**config.mk**
```make
export PLATFORM = asap7
export DESIGN_NAME = mdio_responder
export DESIGN_NICKNAME = d
export VERILOG_FILES = /design/src/rtl/mdio_responder.sv
export SDC_FILE = /design/constraint.sdc
export NUM_CORES = 1
export LEC_CHECK = 0
export BUFFER_PORTS_ARGS = -buffer_cell BUFx2_ASAP7_75t_R
export CORE_MARGIN = 1
export CORE_UTILIZATION = 53
export CORNER = BC
export DETAILED_ROUTE_END_ITERATION = 12
export GPL_TIMING_DRIVEN = 0
export PLACE_DENSITY_LB_ADDON = 0.15
export SYNTH_ARGS = -nofsm -noshare
export SYNTH_HDL_FRONTEND = slang
export SYNTH_SLANG_ARGS = --single-unit
```
**constraint.sdc**
```tcl
# times in ps, capacitances in fF
create_clock -name clock -period 255 [get_ports clock]
set_input_delay 12.75 -clock clock [delete_from_list [all_inputs] [get_ports clock]]
set_output_delay 12.75 -clock clock [all_outputs]
set_load 5 [all_outputs]
```
**src/rtl/mdio_responder.sv**
```systemverilog
// Clause 22 MDIO PHY-side responder; oversamples MDC/MDIO on the system clock.
// Optional `MDIO_BCAST_EN: PHY address 0 is also accepted for write frames.
module mdio_responder #(
  parameter logic [4:0] PHY_ADDR     = 5'b10000,
  parameter int         PREAMBLE_LEN = 32
) (
  input  logic        clock,
  input  logic        reset_n,
  input  logic        mdc,
  input  logic        mdio_in,
  output logic        mdio_out,
  output logic        mdio_oe,
  output logic [4:0]  reg_addr,
  output logic        reg_rd,
  input  logic [15:0] reg_rdata,
  output logic        reg_wr,
  output logic [15:0] reg_wdata,
  output logic        busy,
  output logic        frame_err
);

  localparam int             PRE_W   = $clog2(PREAMBLE_LEN + 1);
  localparam logic [PRE_W-1:0] PRE_MAX = PRE_W'(PREAMBLE_LEN);

  typedef enum logic [3:0] {IDLE, ST2, OP, PHYAD, REGAD, TA, RDATA, WDATA, SKIP} state_t;

  state_t state, state_nxt;

  logic mdc_p0, mdc_p1, mdc_p2;
  logic mdio_p0, mdio_p1;
  logic tick, bit_in;

  logic [PRE_W-1:0] pre_cnt, pre_cnt_nxt;
  logic [4:0]       bit_cnt, bit_cnt_nxt;
  logic             is_read, is_read_nxt;
  logic [15:0]      shift, shift_nxt;
  logic [4:0]       addr_nxt;
  logic [15:0]      wdata_nxt;
  logic             oe_nxt, out_nxt, rd_nxt, wr_nxt, err_nxt;
  logic             rd_p1;
  logic [4:0]       phy;
  logic             read_hit, write_hit;

  // stage p0/p1: two-flop synchronisers; p2 only remembers mdc for edge detection
  always_ff @(posedge clock) begin
    mdc_p0  <= mdc;
    mdc_p1  <= mdc_p0;
    mdc_p2  <= mdc_p1;
    mdio_p0 <= mdio_in;
    mdio_p1 <= mdio_p0;
  end

  assign tick   = mdc_p1 & ~mdc_p2;
  assign bit_in = mdio_p1;

  // On the last REGAD tick the header shifter holds PHYAD in [8:4].
  assign phy      = shift[8:4];
  assign read_hit = (phy == PHY_ADDR);
`ifdef MDIO_BCAST_EN
  assign write_hit = (phy == PHY_ADDR) || (phy == 5'd0);
`else
  assign write_hit = (phy == PHY_ADDR);
`endif

  assign busy = (state != IDLE);

  always_comb begin
    state_nxt   = state;
    pre_cnt_nxt = pre_cnt;
    bit_cnt_nxt = bit_cnt;
    is_read_nxt = is_read;
    shift_nxt   = shift;
    addr_nxt    = reg_addr;
    wdata_nxt   = reg_wdata;
    oe_nxt      = mdio_oe;
    out_nxt     = mdio_out;
    rd_nxt      = 1'b0;
    wr_nxt      = 1'b0;
    err_nxt     = 1'b0;

    // register bank answers two clocks after the read request
    if (rd_p1) shift_nxt = reg_rdata;

    if (tick) begin
      case (state)
        IDLE: begin
          if (bit_in) begin
            if (pre_cnt != PRE_MAX) pre_cnt_nxt = pre_cnt + PRE_W'(1);
          end else if (pre_cnt == PRE_MAX) begin
            state_nxt   = ST2;
            pre_cnt_nxt = '0;
          end else begin
            pre_cnt_nxt = '0;
          end
        end
        ST2: begin
          if (bit_in) begin
            state_nxt   = OP;
            bit_cnt_nxt = 5'd0;
          end else begin
            err_nxt   = 1'b1;
            state_nxt = IDLE;
          end
        end
        OP: begin
          shift_nxt   = {shift[14:0], bit_in};
          bit_cnt_nxt = bit_cnt + 5'd1;
          if (bit_cnt == 5'd1) begin
            bit_cnt_nxt = 5'd0;
            // 10 = read, 01 = write; equal bits are malformed
            if (shift[0] != bit_in) begin
              is_read_nxt = shift[0];
              state_nxt   = PHYAD;
            end else begin
              err_nxt   = 1'b1;
              state_nxt = IDLE;
            end
          end
        end
        PHYAD: begin
          shift_nxt   = {shift[14:0], bit_in};
          bit_cnt_nxt = bit_cnt + 5'd1;
          if (bit_cnt == 5'd4) begin
            bit_cnt_nxt = 5'd0;
            state_nxt   = REGAD;
          end
        end
        REGAD: begin
          shift_nxt   = {shift[14:0], bit_in};
          bit_cnt_nxt = bit_cnt + 5'd1;
          if (bit_cnt == 5'd4) begin
            bit_cnt_nxt = 5'd0;
            addr_nxt    = {shift[3:0], bit_in};
            if (is_read && read_hit) begin
              rd_nxt    = 1'b1;
              state_nxt = TA;
            end else if (!is_read && write_hit) begin
              state_nxt = TA;
            end else begin
              state_nxt = SKIP;
            end
          end
        end
        TA: begin
          bit_cnt_nxt = bit_cnt + 5'd1;
          if (bit_cnt == 5'd1) begin
            bit_cnt_nxt = 5'd0;
            if (is_read) begin
              oe_nxt    = 1'b1;
              out_nxt   = 1'b0;
              state_nxt = RDATA;
            end else begin
              state_nxt = WDATA;
            end
          end
        end
        RDATA: begin
          if (bit_cnt == 5'd16) begin
            oe_nxt      = 1'b0;
            out_nxt     = 1'b1;
            bit_cnt_nxt = 5'd0;
            state_nxt   = IDLE;
          end else begin
            out_nxt     = shift[15];
            shift_nxt   = {shift[14:0], 1'b0};
            bit_cnt_nxt = bit_cnt + 5'd1;
          end
        end
        WDATA: begin
          shift_nxt   = {shift[14:0], bit_in};
          bit_cnt_nxt = bit_cnt + 5'd1;
          if (bit_cnt == 5'd15) begin
            wdata_nxt   = {shift[14:0], bit_in};
            wr_nxt      = 1'b1;
            bit_cnt_nxt = 5'd0;
            state_nxt   = IDLE;
          end
        end
        SKIP: begin
          bit_cnt_nxt = bit_cnt + 5'd1;
          if (bit_cnt == 5'd17) begin
            bit_cnt_nxt = 5'd0;
            state_nxt   = IDLE;
          end
        end
        default: begin
          state_nxt   = IDLE;
          pre_cnt_nxt = '0;
          bit_cnt_nxt = 5'd0;
        end
      endcase
    end
  end

  always_ff @(posedge clock) begin
    shift <= shift_nxt;
    if (!reset_n) begin
      state     <= IDLE;
      pre_cnt   <= '0;
      bit_cnt   <= 5'd0;
      is_read   <= 1'b0;
      reg_addr  <= 5'd0;
      reg_wdata <= 16'd0;
      mdio_oe   <= 1'b0;
      mdio_out  <= 1'b1;
      reg_rd    <= 1'b0;
      reg_wr    <= 1'b0;
      frame_err <= 1'b0;
      rd_p1     <= 1'b0;
    end else begin
      state     <= state_nxt;
      pre_cnt   <= pre_cnt_nxt;
      bit_cnt   <= bit_cnt_nxt;
      is_read   <= is_read_nxt;
      reg_addr  <= addr_nxt;
      reg_wdata <= wdata_nxt;
      mdio_oe   <= oe_nxt;
      mdio_out  <= out_nxt;
      reg_rd    <= rd_nxt;
      reg_wr    <= wr_nxt;
      frame_err <= err_nxt;
      rd_p1     <= reg_rd;
    end
  end

endmodule

```
# [Word-level counts from Yosys, hierarchy flattened]
# Index checks and enable logic that the tools add are counted.
# Widths: inputs -> output; s select.
[totals] mem_bits_rw=0 reg_bits=64 mem_bits_ro=0 mem_count=0 out_inout_bits=27 elab_cells=117 latch_bits=0
[op_classes] mul=0 reduce_logical=21 shifts=0 eq_ne=29 n_mux=43 add_sub_neg=2 n_lt_le_gt_ge=0 n_bitwise=4 n_div=0
[ops] op="$mux 16" count=3
[ops] op="$mux 4" count=11
[ops] op="$pmux 4 s9" count=1
[ops] op="$pmux 5 s7" count=1
[ops] op="$pmux 16 s2" count=1
[ops] op="$mux 5" count=6
[ops] op="$ne 2x2->1 const B" count=11
[ops] op="$eq 4x3->1 const B" count=4
[ops] op="$eq 5x5->1 const B" count=3
[ops] op="$reduce_and 3->1" count=5
[ops] op="$mux 1" count=12
[ops] op="$mux 6" count=2
[ops] op="$pmux 6 s2" count=1
[ops] op="$reduce_and 4->1" count=3
[ops] op="$reduce_and 10->1" count=1
[ops] op="$eq 4x2->1 const B" count=2
[ops] op="$reduce_or 8->1" count=1
[ops] op="$add 6x1->6 const B" count=1
[ops] op="$eq 6x6->1 const B" count=1
[ops] op="$ne 6x6->1 const B" count=1
[ops] op="$pmux 1 s2" count=3
[ops] op="$add 5x1->5 const B" count=1
[ops] op="$eq 5x1->1 const B" count=1
[ops] op="$eq 5x3->1 const B" count=1
[ops] op="17 further kinds" count=22

# [Logic depth before layout (Yosys ltp)]
# Gate-level depths: netlist of run 1.
[depth] word_depth=6 mapped_depth=9

# [Worst setup path before layout of run 1]
# OpenSTA, ideal clock, no wires.
[synth_path] path_type="register to register" start="register bit_cnt[2]" end="register state[3]" path_buffers=1 t_required_ps=239.9 arrival_time_ps=207.9 stages_incl_launch_ff=9 synth_period_minus_slack_ps=223.0 setup_slack_ps=32.0 path_cell_list="DFFHQNx1 -> INVx1 -> OR4x1 -> OA211x2 -> AOI221x1 -> AND3x1 -> BUFx6f -> AND4x1 -> OA21x2"
[synth_between] elab_chain_cells=3 word_cells_on_any_way=13 classes_between="eq/ne (12); reduce/logical (1)"
[synth_lines] item="start: declaration" line_no="34" text="logic [4:0] bit_cnt, bit_cnt_nxt;"
[synth_lines] item="start signal: assignment" line_no="213" text="bit_cnt <= bit_cnt_nxt;"
[synth_lines] item="$eq 5x5->1, or another cell as far along" line_no="181" text="if (bit_cnt == 5'd17) begin"
[synth_lines] item="$ne 2x2->1 (no source line)"
[synth_lines] item="$reduce_and 10->1 (no source line) *"
[synth_lines] item="end signal: assignment" line_no="211" text="state <= state_nxt;"
[synth_lines] item="end: declaration" line_no="27" text="state_t state, state_nxt;"
# Every way passes the cells marked *; elsewhere a longest branch is shown, timed or not.
# A chain may end at the register's enable or synchronous reset.

# [Final worst setup path of run 1]
[layout_path] start="register bit_cnt[4]" end="register shift[7]"
[layout_between] elab_chain_cells=4
[layout_lines] item="$eq 5x5->1" line_no="158" text="if (bit_cnt == 5'd16) begin"
[layout_lines] item="$mux 16" line_no="158"
[layout_lines] item="$pmux 16 s2" line_no="85" text="case (state)"
[layout_lines] item="$mux 16" line_no="84" text="if (tick) begin"
[layout_lines] item="named net shift_nxt[7]" line_no="36" text="logic [15:0] shift, shift_nxt;"
[layout_lines] item="end signal: assignment" line_no="196" text="shift <= shift_nxt;"
[layout_lines] item="end: declaration" line_no="36"
# The timed path passes the listed nets, and every way through them passes these cells.

==> out/qor.yml, run 1 <==
clockBufferDepth: 2
setup_violations: 0
row_count: 34
ys_ff_latch: 64
grtUsagem2_pct: 20.0
busiest_layer: "M2"
fill_cells: 484
final_core_util_pct: 64.7
overflow: 0
use_m3_pct: 16.6
use_m4_pct: 3.01
p_int_uw: 603
fp.dieW_um: 11.4
clock_sinks: 64
rsz0062_at_grt: "no"
via_count: 3543
power_frac_seq_pct: 48.7
core_region_area_sq_um: 86.3
dr.first_iter.drc_count: 113
drc_errors: 0
ys_seq_area_share_pct: 39.6
antenna_left: 0
num-nets-final: 480
grt_max_degree: 13
synth_area_leaders: "DFFHQNx1 (40%), OA211x2 (11%), NAND2x1 (7.8%)"
vias_per_cell: 6.66
total_power_uw: 775
start_util_pct: 54.6
timing.final.ws_setup_ps: 13.7
syn_area_per_cell_sq_um: 0.122
syn_nets: 407
p_leak_nw: 40.0
path_class: "reg2reg"
yosysMostFrequentCell: "INVx1"
cts_tree: "done"
wl_m3_um: 432
die_h_um: 11.4
final_area_sq_um: 55.8
synth_top_area_share_pct: 39.6
async_reset_ff_share_pct: 0
finalClockSkew_ps: 4.45
firstDrtPassIters: 4
numCtsBuffers: 9
cts.repair.resized: 0
multiInputGateArea_sq_um: 23.1
status: "finished clean"
slew_viol_final: 0
yosys-top-cells-count: "INVx1 (68), DFFHQNx1 (64), OA211x2 (44), NAND2x1 (42), AO21x1 (23)"
clockPowerShare_pct: 47.5
ff_latch_area_sq_um: 18.7
gp_congestion: 0.572
finalCritPeriodShare_pct: 94.6
end_kind: "flip-flop"
n_antenna_cell: 0
hold_path_class: "in2reg"
worstPathArrival_ps: 280
p_per_area_mw_per_mm2: 13900
htree_levels: 3
clkTransAtPathRegs_ps: 29
pwr-share-comb_pct: 3.8
grt_pass1_wl_mm: 1.49
pre_cts_slack_ps: 15.0
cts_root_buf: "BUFx2"
syn_to_final_growth_pct: 18.6
wl_m4_um: 96
worst_pin_slew_ps: 47.2
synth_area_leader_cell: "DFFHQNx1"
critPathLaunchType: "flip-flop"
hpwlAfterDp_um: 656
pin_count: 47
drt_wl_total_um: 912
ys_types: 31
maxCapViolations: 0
wl_m2_um: 354
placed_area_sq_um: 52.3
synthCells: 387
cp_max_fo: 10
grtUsageTotal_pct: 8.67
finalHoldViolations: 0
p_switching_uw: 172
ys.flop_type: "DFFHQNx1"
syn_area_sq_um: 47.1
relSlewSlack_pct: 85.3
fin_setup_tns_ps: 0
yosysWarnings: 1
fmax_ghz: 4.14
cp.required_ps: 293
die_area_sq_um: 131
irDropWorstVdd_mv: 6.73
grt_pass1_vias: 3301
period_needed_ps: 241
sw_frac_of_total_pct: 22.2
io_buffers: 45
clock_latency_ps: 47
drt-wirelength-per-cell_um: 1.71
drive_gt1_share_pct: 41.2
[layer usage]
layer  vias up  share of wire, %
M4          33                11
M2        1856                39
M7           -                 0
M5           0               3.1
M6           0                 0
M3         204                47
M1        1450                 -
[what timing repair did]
action	4_1_cts	5_1_grt
hold buffers	17	0
setup buffers	0	0
hold endpoints to repair	12	0
[stage by stage]
| step | hold slack, ps | std cells |
|---|---|---|
| finish | 1.72 | 532 |
| global route | 0.576 | 532 |
| floorplan | 3.55 | 387 |
| global placement | 14.5 | 500 |
| CTS | 1.36 | 532 |
| detailed placement | 14.5 | 500 |
[layout by cell type, fill, tap and decap left out, types with 3 or more instances in the layout]
master / n
BUFx24: 3
INVx1: 68
DFFHQNx1: 64
OAI21x1: 3
AND4x1: 12
AND2x2: 12
OR3x1: 9
NAND2x1: 42
OR2x2: 12
AND3x1: 14
OR4x1: 3
AND5x1: 7
BUFx6f: 5
AO21x1: 23
AO32x1: 3
OA211x2: 44
AOI21x1: 10
OA21x2: 15
BUFx2: 87
BUFx3: 4
NOR2x1: 10
[final cells by class]
| cell class | instances | share of cell area [%] |
|---|---|---|
| timing repair buffer | 62 | 8.09 |
| clock buffer | 12 | 3.52 |
| inverter | 68 | 5.33 |
| sequential | 64 | 33.4 |
| clock inverter | 3 | 0.522 |
| tap | 68 | 3.55 |
| buffer | 26 | 4.23 |
| multi-input combinational | 229 | 41.3 |
[final timing paths]
path	to	cells past startpoint	slack, ps	startpoint
min	shift[4]$_DFF_P_	5	2	reg_rdata[4]
max reg2reg	shift[7]$_DFF_P_	8	14	bit_cnt[4]$_SDFFE_PN0P_
max	shift[7]$_DFF_P_	8	14	bit_cnt[4]$_SDFFE_PN0P_
min reg2reg	mdc_p1$_DFF_P_	1	27	mdc_p0$_DFF_P_
[power groups by stage]
stage / combinational, mW / sequential, mW / clock [mW]
floorplan: 0.0146 / 0.393 / 0
global placement: 0.0236 / 0.393 / 0
detailed placement: 0.0237 / 0.393 / 0
CTS: 0.0293 / 0.377 / 0.371
global route: 0.0308 / 0.378 / 0.384
finish: 0.0294 / 0.377 / 0.368
[critical path: stages, from the launching register on]
cell and delay (ps):
DFFHQNx1 55, INVx1 18, AND5x1 40, AND3x1 25, INVx1 10, NAND2x1 22, BUFx2 27, OA211x2 22
AO21x1 11
[cells by family (layout without fill, tap and decap cells)]
group | after synthesis | count (layout) | share of synthesized area [%]
compound gates | 101 | 101 | 23.5
xor+xnor | 2 | 2 | 0.681
buf+inv | 94 | 171 | 11.3
flops | 64 | 64 | 39.6
simple gates | 126 | 126 | 24.8
[state kept, by name, indices dropped and copies added, names as in the netlist, 4 cells and up]
register,count
reg_wdata,16
shift,16
bit_cnt,5
pre_cnt,6
reg_addr,5
state,4
Power figures use the tool's default switching activity.
==> run 2: changes to the inputs <==
--- a/config.mk
+++ b/config.mk
@@ -11,7 +11,8 @@
 export CORNER = BC
 export DETAILED_ROUTE_END_ITERATION = 12
 export GPL_TIMING_DRIVEN = 0
-export PLACE_DENSITY_LB_ADDON = 0.15
+export PLACE_DENSITY_LB_ADDON = 0.12
+export SLEW_MARGIN = 30
 export SYNTH_ARGS = -nofsm -noshare
 export SYNTH_HDL_FRONTEND = slang
 export SYNTH_SLANG_ARGS = --single-unit
==> run 2 against run 1 <==
  * Cell count up 0.19%
  * Clock skew fell by 0.35 ps
  * Maximum frequency decreased by 0.54%
  * Sequential power about the same
  * Combinational power about the same
  * Critical path depth did not move
  * First-iteration DRC count is 39% lower
  * Non-clock buffer count stayed put
  * Largest power group unchanged
  * Highest routed layer unchanged
==> out/qor.yml, run 2 (same netlist as run 1, synthesis figures left out) <==
p_int_uw: 611
overflow: 0
grt_pass1_vias: 3301
total_power_uw: 784
drt-wirelength-per-cell_um: 1.73
end_kind: "flip-flop"
finalCritPeriodShare_pct: 95.1
clockBufferDepth: 2
htree_levels: 3
p_per_area_mw_per_mm2: 14000
num-nets-final: 480
clkTransAtPathRegs_ps: 29
final_area_sq_um: 55.9
via_count: 3583
placed_area_sq_um: 52.3
cp.required_ps: 294
path_common_cell: "INVx1"
holdPathStages: 5
pre_cts_slack_ps: 15.7
fill_cells: 501
die_area_sq_um: 131
cts.repair.resized: 0
rr_endpoint: "shift[14]$_DFF_P_"
firstDrtPassIters: 4
hold_path_class: "in2reg"
critPathLaunchType: "flip-flop"
gp_congestion: 0.572
maxCapViolations: 0
r2r-start: "bit_cnt[4]$_SDFFE_PN0P_"
p_switching_uw: 173
core_region_area_sq_um: 86.3
drc_errors: 0
largestRegisters: "reg_wdata (16), shift (16), pre_cnt (6)"
vias_per_cell: 6.72
n_antenna_cell: 0
rsz0062_at_grt: "no"
clockPowerShare_pct: 48.1
antenna_left: 0
start_util_pct: 54.6
syn_to_final_growth_pct: 18.8
p_leak_nw: 40.1
slew_viol_final: 0
worstPathArrival_ps: 281
row_count: 34
pin_count: 47
timing.final.ws_setup_ps: 12.4
most-common-layout-cells: "BUFx2 (87), INVx1 (68), DFFHQNx1 (64)"
crit_slowest_cell: "DFFHQNx1"
worst_pin_slew_ps: 47.7
power_frac_seq_pct: 48.1
min_to: "shift[11]$_DFF_P_"
clock_latency_ps: 47
reg2regPathDepth: 8
grt_max_degree: 13
cts_tree: "done"
grt_pass1_wl_mm: 1.47
io_buffers: 45
cts_setup_buffers: 0
hpwlAfterDp_um: 659
dr.first_iter.drc_count: 69
layout_commonest_cell: "BUFx2"
path_class: "reg2reg"
hp-start: "reg_rdata[11]"
fin_setup_tns_ps: 0
slowest_delay_ps: 55
crit_family: "simple AND/OR/NAND/NOR gates"
pwr-share-comb_pct: 3.7
setup_violations: 0
status: "finished clean"
numCtsBuffers: 9
clock_sinks: 64
cp_max_fo: 10
drt_wl_total_um: 921
critPathBufInv: 3
fmax_ghz: 4.12
relSlewSlack_pct: 85.1
finalClockSkew_ps: 4.10
postCtsHoldBufs: 17
sw_frac_of_total_pct: 22.1
die_h_um: 11.4
drive_gt1_share_pct: 41.3
finalHoldViolations: 0
cts_root_buf: "BUFx2"
cp-startpoint: "bit_cnt[4]$_SDFFE_PN0P_"
regToRegSetupSlack_ps: 12
period_needed_ps: 243
fp.dieW_um: 11.4
path_cells: "INVx1 > AND5x1 > AND3x1 > INVx1 > NAND2x1 > BUFx2 > OA211x2 > AO21x1"
irDropWorstVdd_mv: 5.33
grtUsageTotal_pct: 8.45
==> run 2: changes by cell type in the layout (fill, tap and decap cells not counted) <==
cell,change
BUFx4f,+1
INVx3,+1
INVx5,-1
==> run 2: metal layers <==
layer	wire [um]	global-route usage (%)	share of wire, %
M3	432	16.2	47
M5	31	3.20	3.4
M2	373	19.2	40
M6	0	0	0
M7	0	0	0
M4	83	2.89	9.0
==> run 2: worst max-delay path by stage <==
stage,to,depth (start not counted)
floorplan,state[3]$_SDFFE_PN0P_,8
global placement,shift[14]$_DFF_P_,8
detailed placement,shift[7]$_DFF_P_,8
CTS,shift[14]$_DFF_P_,8
global route,shift[14]$_DFF_P_,8
finish,shift[14]$_DFF_P_,8
==> run 2: cell type report <==
| cell class | count | area (sq um) | share of cell area (%) |
|---|---|---|---|
| multi-input combinational | 229 | 23.1 | 41.3 |
| inverter | 68 | 2.97 | 5.32 |
| buffer | 26 | 2.36 | 4.22 |
| timing repair buffer | 62 | 4.52 | 8.08 |
| clock inverter | 3 | 0.262 | 0.469 |
| clock buffer | 13 | 2.08 | 3.73 |
| sequential | 64 | 18.7 | 33.4 |
| tap | 68 | 1.98 | 3.55 |
==> run 2: tightest hold or removal path, delay by kind of cell <==
kind                   cells  cell delay (ps)
AOI/OAI and AO/OA          2               22
buffers and inverters      2               22
and+or+nand+nor            1                6
==> run 2: stage by stage <==
stage	util (%)	cells	hold slack, ps
floorplan	-	387	3.55
global placement	60.7	500	14.5
detailed placement	60.7	500	14.7
CTS	64.8	533	1.08
global route	64.8	533	0.691
finish	64.8	533	1.19
==> run 2: power by group through the flow <==
| stage | combinational [mW] | clock (mW) | sequential (mW) |
|---|---|---|---|
| 5_1_grt | 0.0308 | 0.390 | 0.378 |
| 6_report | 0.0293 | 0.377 | 0.377 |
| 4_1_cts | 0.0294 | 0.379 | 0.377 |
| 3_3_place_gp | 0.0236 | 0 | 0.393 |
| 2_1_floorplan | 0.0146 | 0 | 0.393 |
| 3_5_place_dp | 0.0237 | 0 | 0.393 |
==> run 3: changes to the inputs <==
--- a/config.mk
+++ b/config.mk
@@ -11,6 +11,7 @@
 export CORNER = BC
 export DETAILED_ROUTE_END_ITERATION = 12
 export GPL_TIMING_DRIVEN = 0
+export MAX_ROUTING_LAYER = M5
 export PLACE_DENSITY_LB_ADDON = 0.12
 export SLEW_MARGIN = 30
 export SYNTH_ARGS = -nofsm -noshare
==> run 3 against run 2 <==
  * Count of clock-buffer cells in the layout stayed put
  * Flip-flop and latch count stayed put
  * Sequential power hardly changed
  * First-iteration DRC count is 20% higher
  * Utilization stayed put
  * Register-to-register slack hardly changed
  * Cell count stayed put
  * Sequential share of layout area stayed put
  * Critical endpoint unchanged
  * Clock power hardly changed
  * Non-clock buffer count stayed put
==> out/qor.yml, run 3 (same netlist as run 1, synthesis figures left out) <==
status: "finished clean"
clockBufferDepth: 2
drc_errors: 0
worst_hold_slack_ps: 1.37
htree_levels: 3
end_kind: "flip-flop"
drt-wirelength-per-cell_um: 1.73
final_area_sq_um: 55.9
p_per_area_mw_per_mm2: 14000
antenna_left: 0
clock_sinks: 64
relSlewSlack_pct: 85.1
hp-start: "reg_rdata[11]"
drt_wl_total_um: 921
grt_pass1_wl_mm: 1.47
core_region_area_sq_um: 86.3
fmax_ghz: 4.12
die_area_sq_um: 131
hpwlAfterDp_um: 659
maxCapViolations: 0
cp_max_fo: 10
placed_area_sq_um: 52.3
critPathLaunchType: "flip-flop"
p_leak_nw: 40.1
rr_endpoint: "shift[14]$_DFF_P_"
grt_pass1_vias: 3299
firstDrtPassIters: 5
overflow: 0
cts_setup_buffers: 0
worst_pin_slew_ps: 47.6
grtUsageTotal_pct: 11.0
clkTransAtPathRegs_ps: 29
fp.dieW_um: 11.4
finalCritPeriodShare_pct: 95.3
die_h_um: 11.4
layout_commonest_cell: "BUFx2"
gp_congestion: 0.617
finalHoldViolations: 0
largestRegisters: "reg_wdata (16), shift (16), pre_cnt (6)"
clock_latency_ps: 47
dr.first_iter.drc_count: 83
via_count: 3589
finalClockSkew_ps: 4.48
period_needed_ps: 243
row_count: 34
r2r-start: "bit_cnt[4]$_SDFFE_PN0P_"
pin_count: 47
start_util_pct: 54.6
rsz0062_at_grt: "no"
holdPathStages: 5
most-common-layout-cells: "BUFx2 (87), INVx1 (68), DFFHQNx1 (64)"
io_buffers: 45
reg2regPathDepth: 8
n_antenna_cell: 0
min_to: "shift[11]$_DFF_P_"
fill_cells: 501
numCtsBuffers: 9
cts_tree: "done"
multiInputGateArea_sq_um: 23.1
drive_gt1_share_pct: 41.3
slew_viol_final: 0
regToRegSetupSlack_ps: 12
irDropWorstVdd_mv: 5.34
cp.required_ps: 293
fin_setup_tns_ps: 0
num-nets-final: 480
path_class: "reg2reg"
syn_to_final_growth_pct: 18.8
ff_latch_area_sq_um: 18.7
worstPathArrival_ps: 281
cts_root_buf: "BUFx2"
grt_max_degree: 13
setup_violations: 0
vias_per_cell: 6.73
hold_path_class: "in2reg"
-- run 3: cell counts in the layout (fill, tap and decap cells not counted) --
No cell type changed its count.
-- run 3: routing by layer --
metal | global-route usage (%) | vias to the layer above | wire (um)
M6 | - | 0 | 0
M2 | 19.2 | 1878 | 366
M5 | 2.92 | 0 | 28
M4 | 2.74 | 46 | 93
M3 | 16.5 | 214 | 432
M1 | - | 1451 | -
M7 | - | - | 0
-- run 3: area by class of cell --
class / count / share of cell area, %
plain buffers: 26 / 4.22
clock buffers: 13 / 3.73
clock inverters: 3 / 0.469
inverters: 68 / 5.32
multi-input cells: 229 / 41.3
flip-flops and latches: 64 / 33.4
well taps: 68 / 3.55
repair buffers: 62 / 8.08
-- run 3: how the worst max path moves through the flow --
stage                             from                    end  slack, ps
3_3_place_gp   bit_cnt[4]$_SDFFE_PN0P_      shift[14]$_DFF_P_         16
4_1_cts        bit_cnt[4]$_SDFFE_PN0P_      shift[14]$_DFF_P_         16
3_5_place_dp   bit_cnt[4]$_SDFFE_PN0P_       shift[7]$_DFF_P_         16
2_1_floorplan  bit_cnt[2]$_SDFFE_PN0P_  state[3]$_SDFFE_PN0P_         32
5_1_grt        bit_cnt[4]$_SDFFE_PN0P_      shift[14]$_DFF_P_          7
6_report       bit_cnt[4]$_SDFFE_PN0P_      shift[14]$_DFF_P_         12
-- run 3: critical path, stage by stage, from the launching register on --
cell	delay, ps
DFFHQNx1	55
INVx1	18
AND5x1	39
AND3x1	25
INVx1	10
NAND2x1	23
BUFx2	28
OA211x2	22
AO21x1	11
-- run 3: power by group --
group	internal, mW	switching, mW
Clock	0.220	0.157
Sequential	0.376	0.00129
Combinational	0.0147	0.0146
Total	0.611	0.173
-- run 3: timing repair --
item,CTS,global route
hold buffers,17,0
resized for setup,0,0
endpoints found under the hold margin,12,0
-- run 3: through the flow --
step,instances,setup slack [ps],power (mW),utilization (%)
after floorplan,387,32.0,0.407,-
after global placement,500,16.4,0.416,60.7
after detailed placement,500,15.7,0.416,60.7
after CTS,533,15.6,0.785,64.8
after global routing,533,6.67,0.798,64.8
final,533,12.0,0.784,64.8
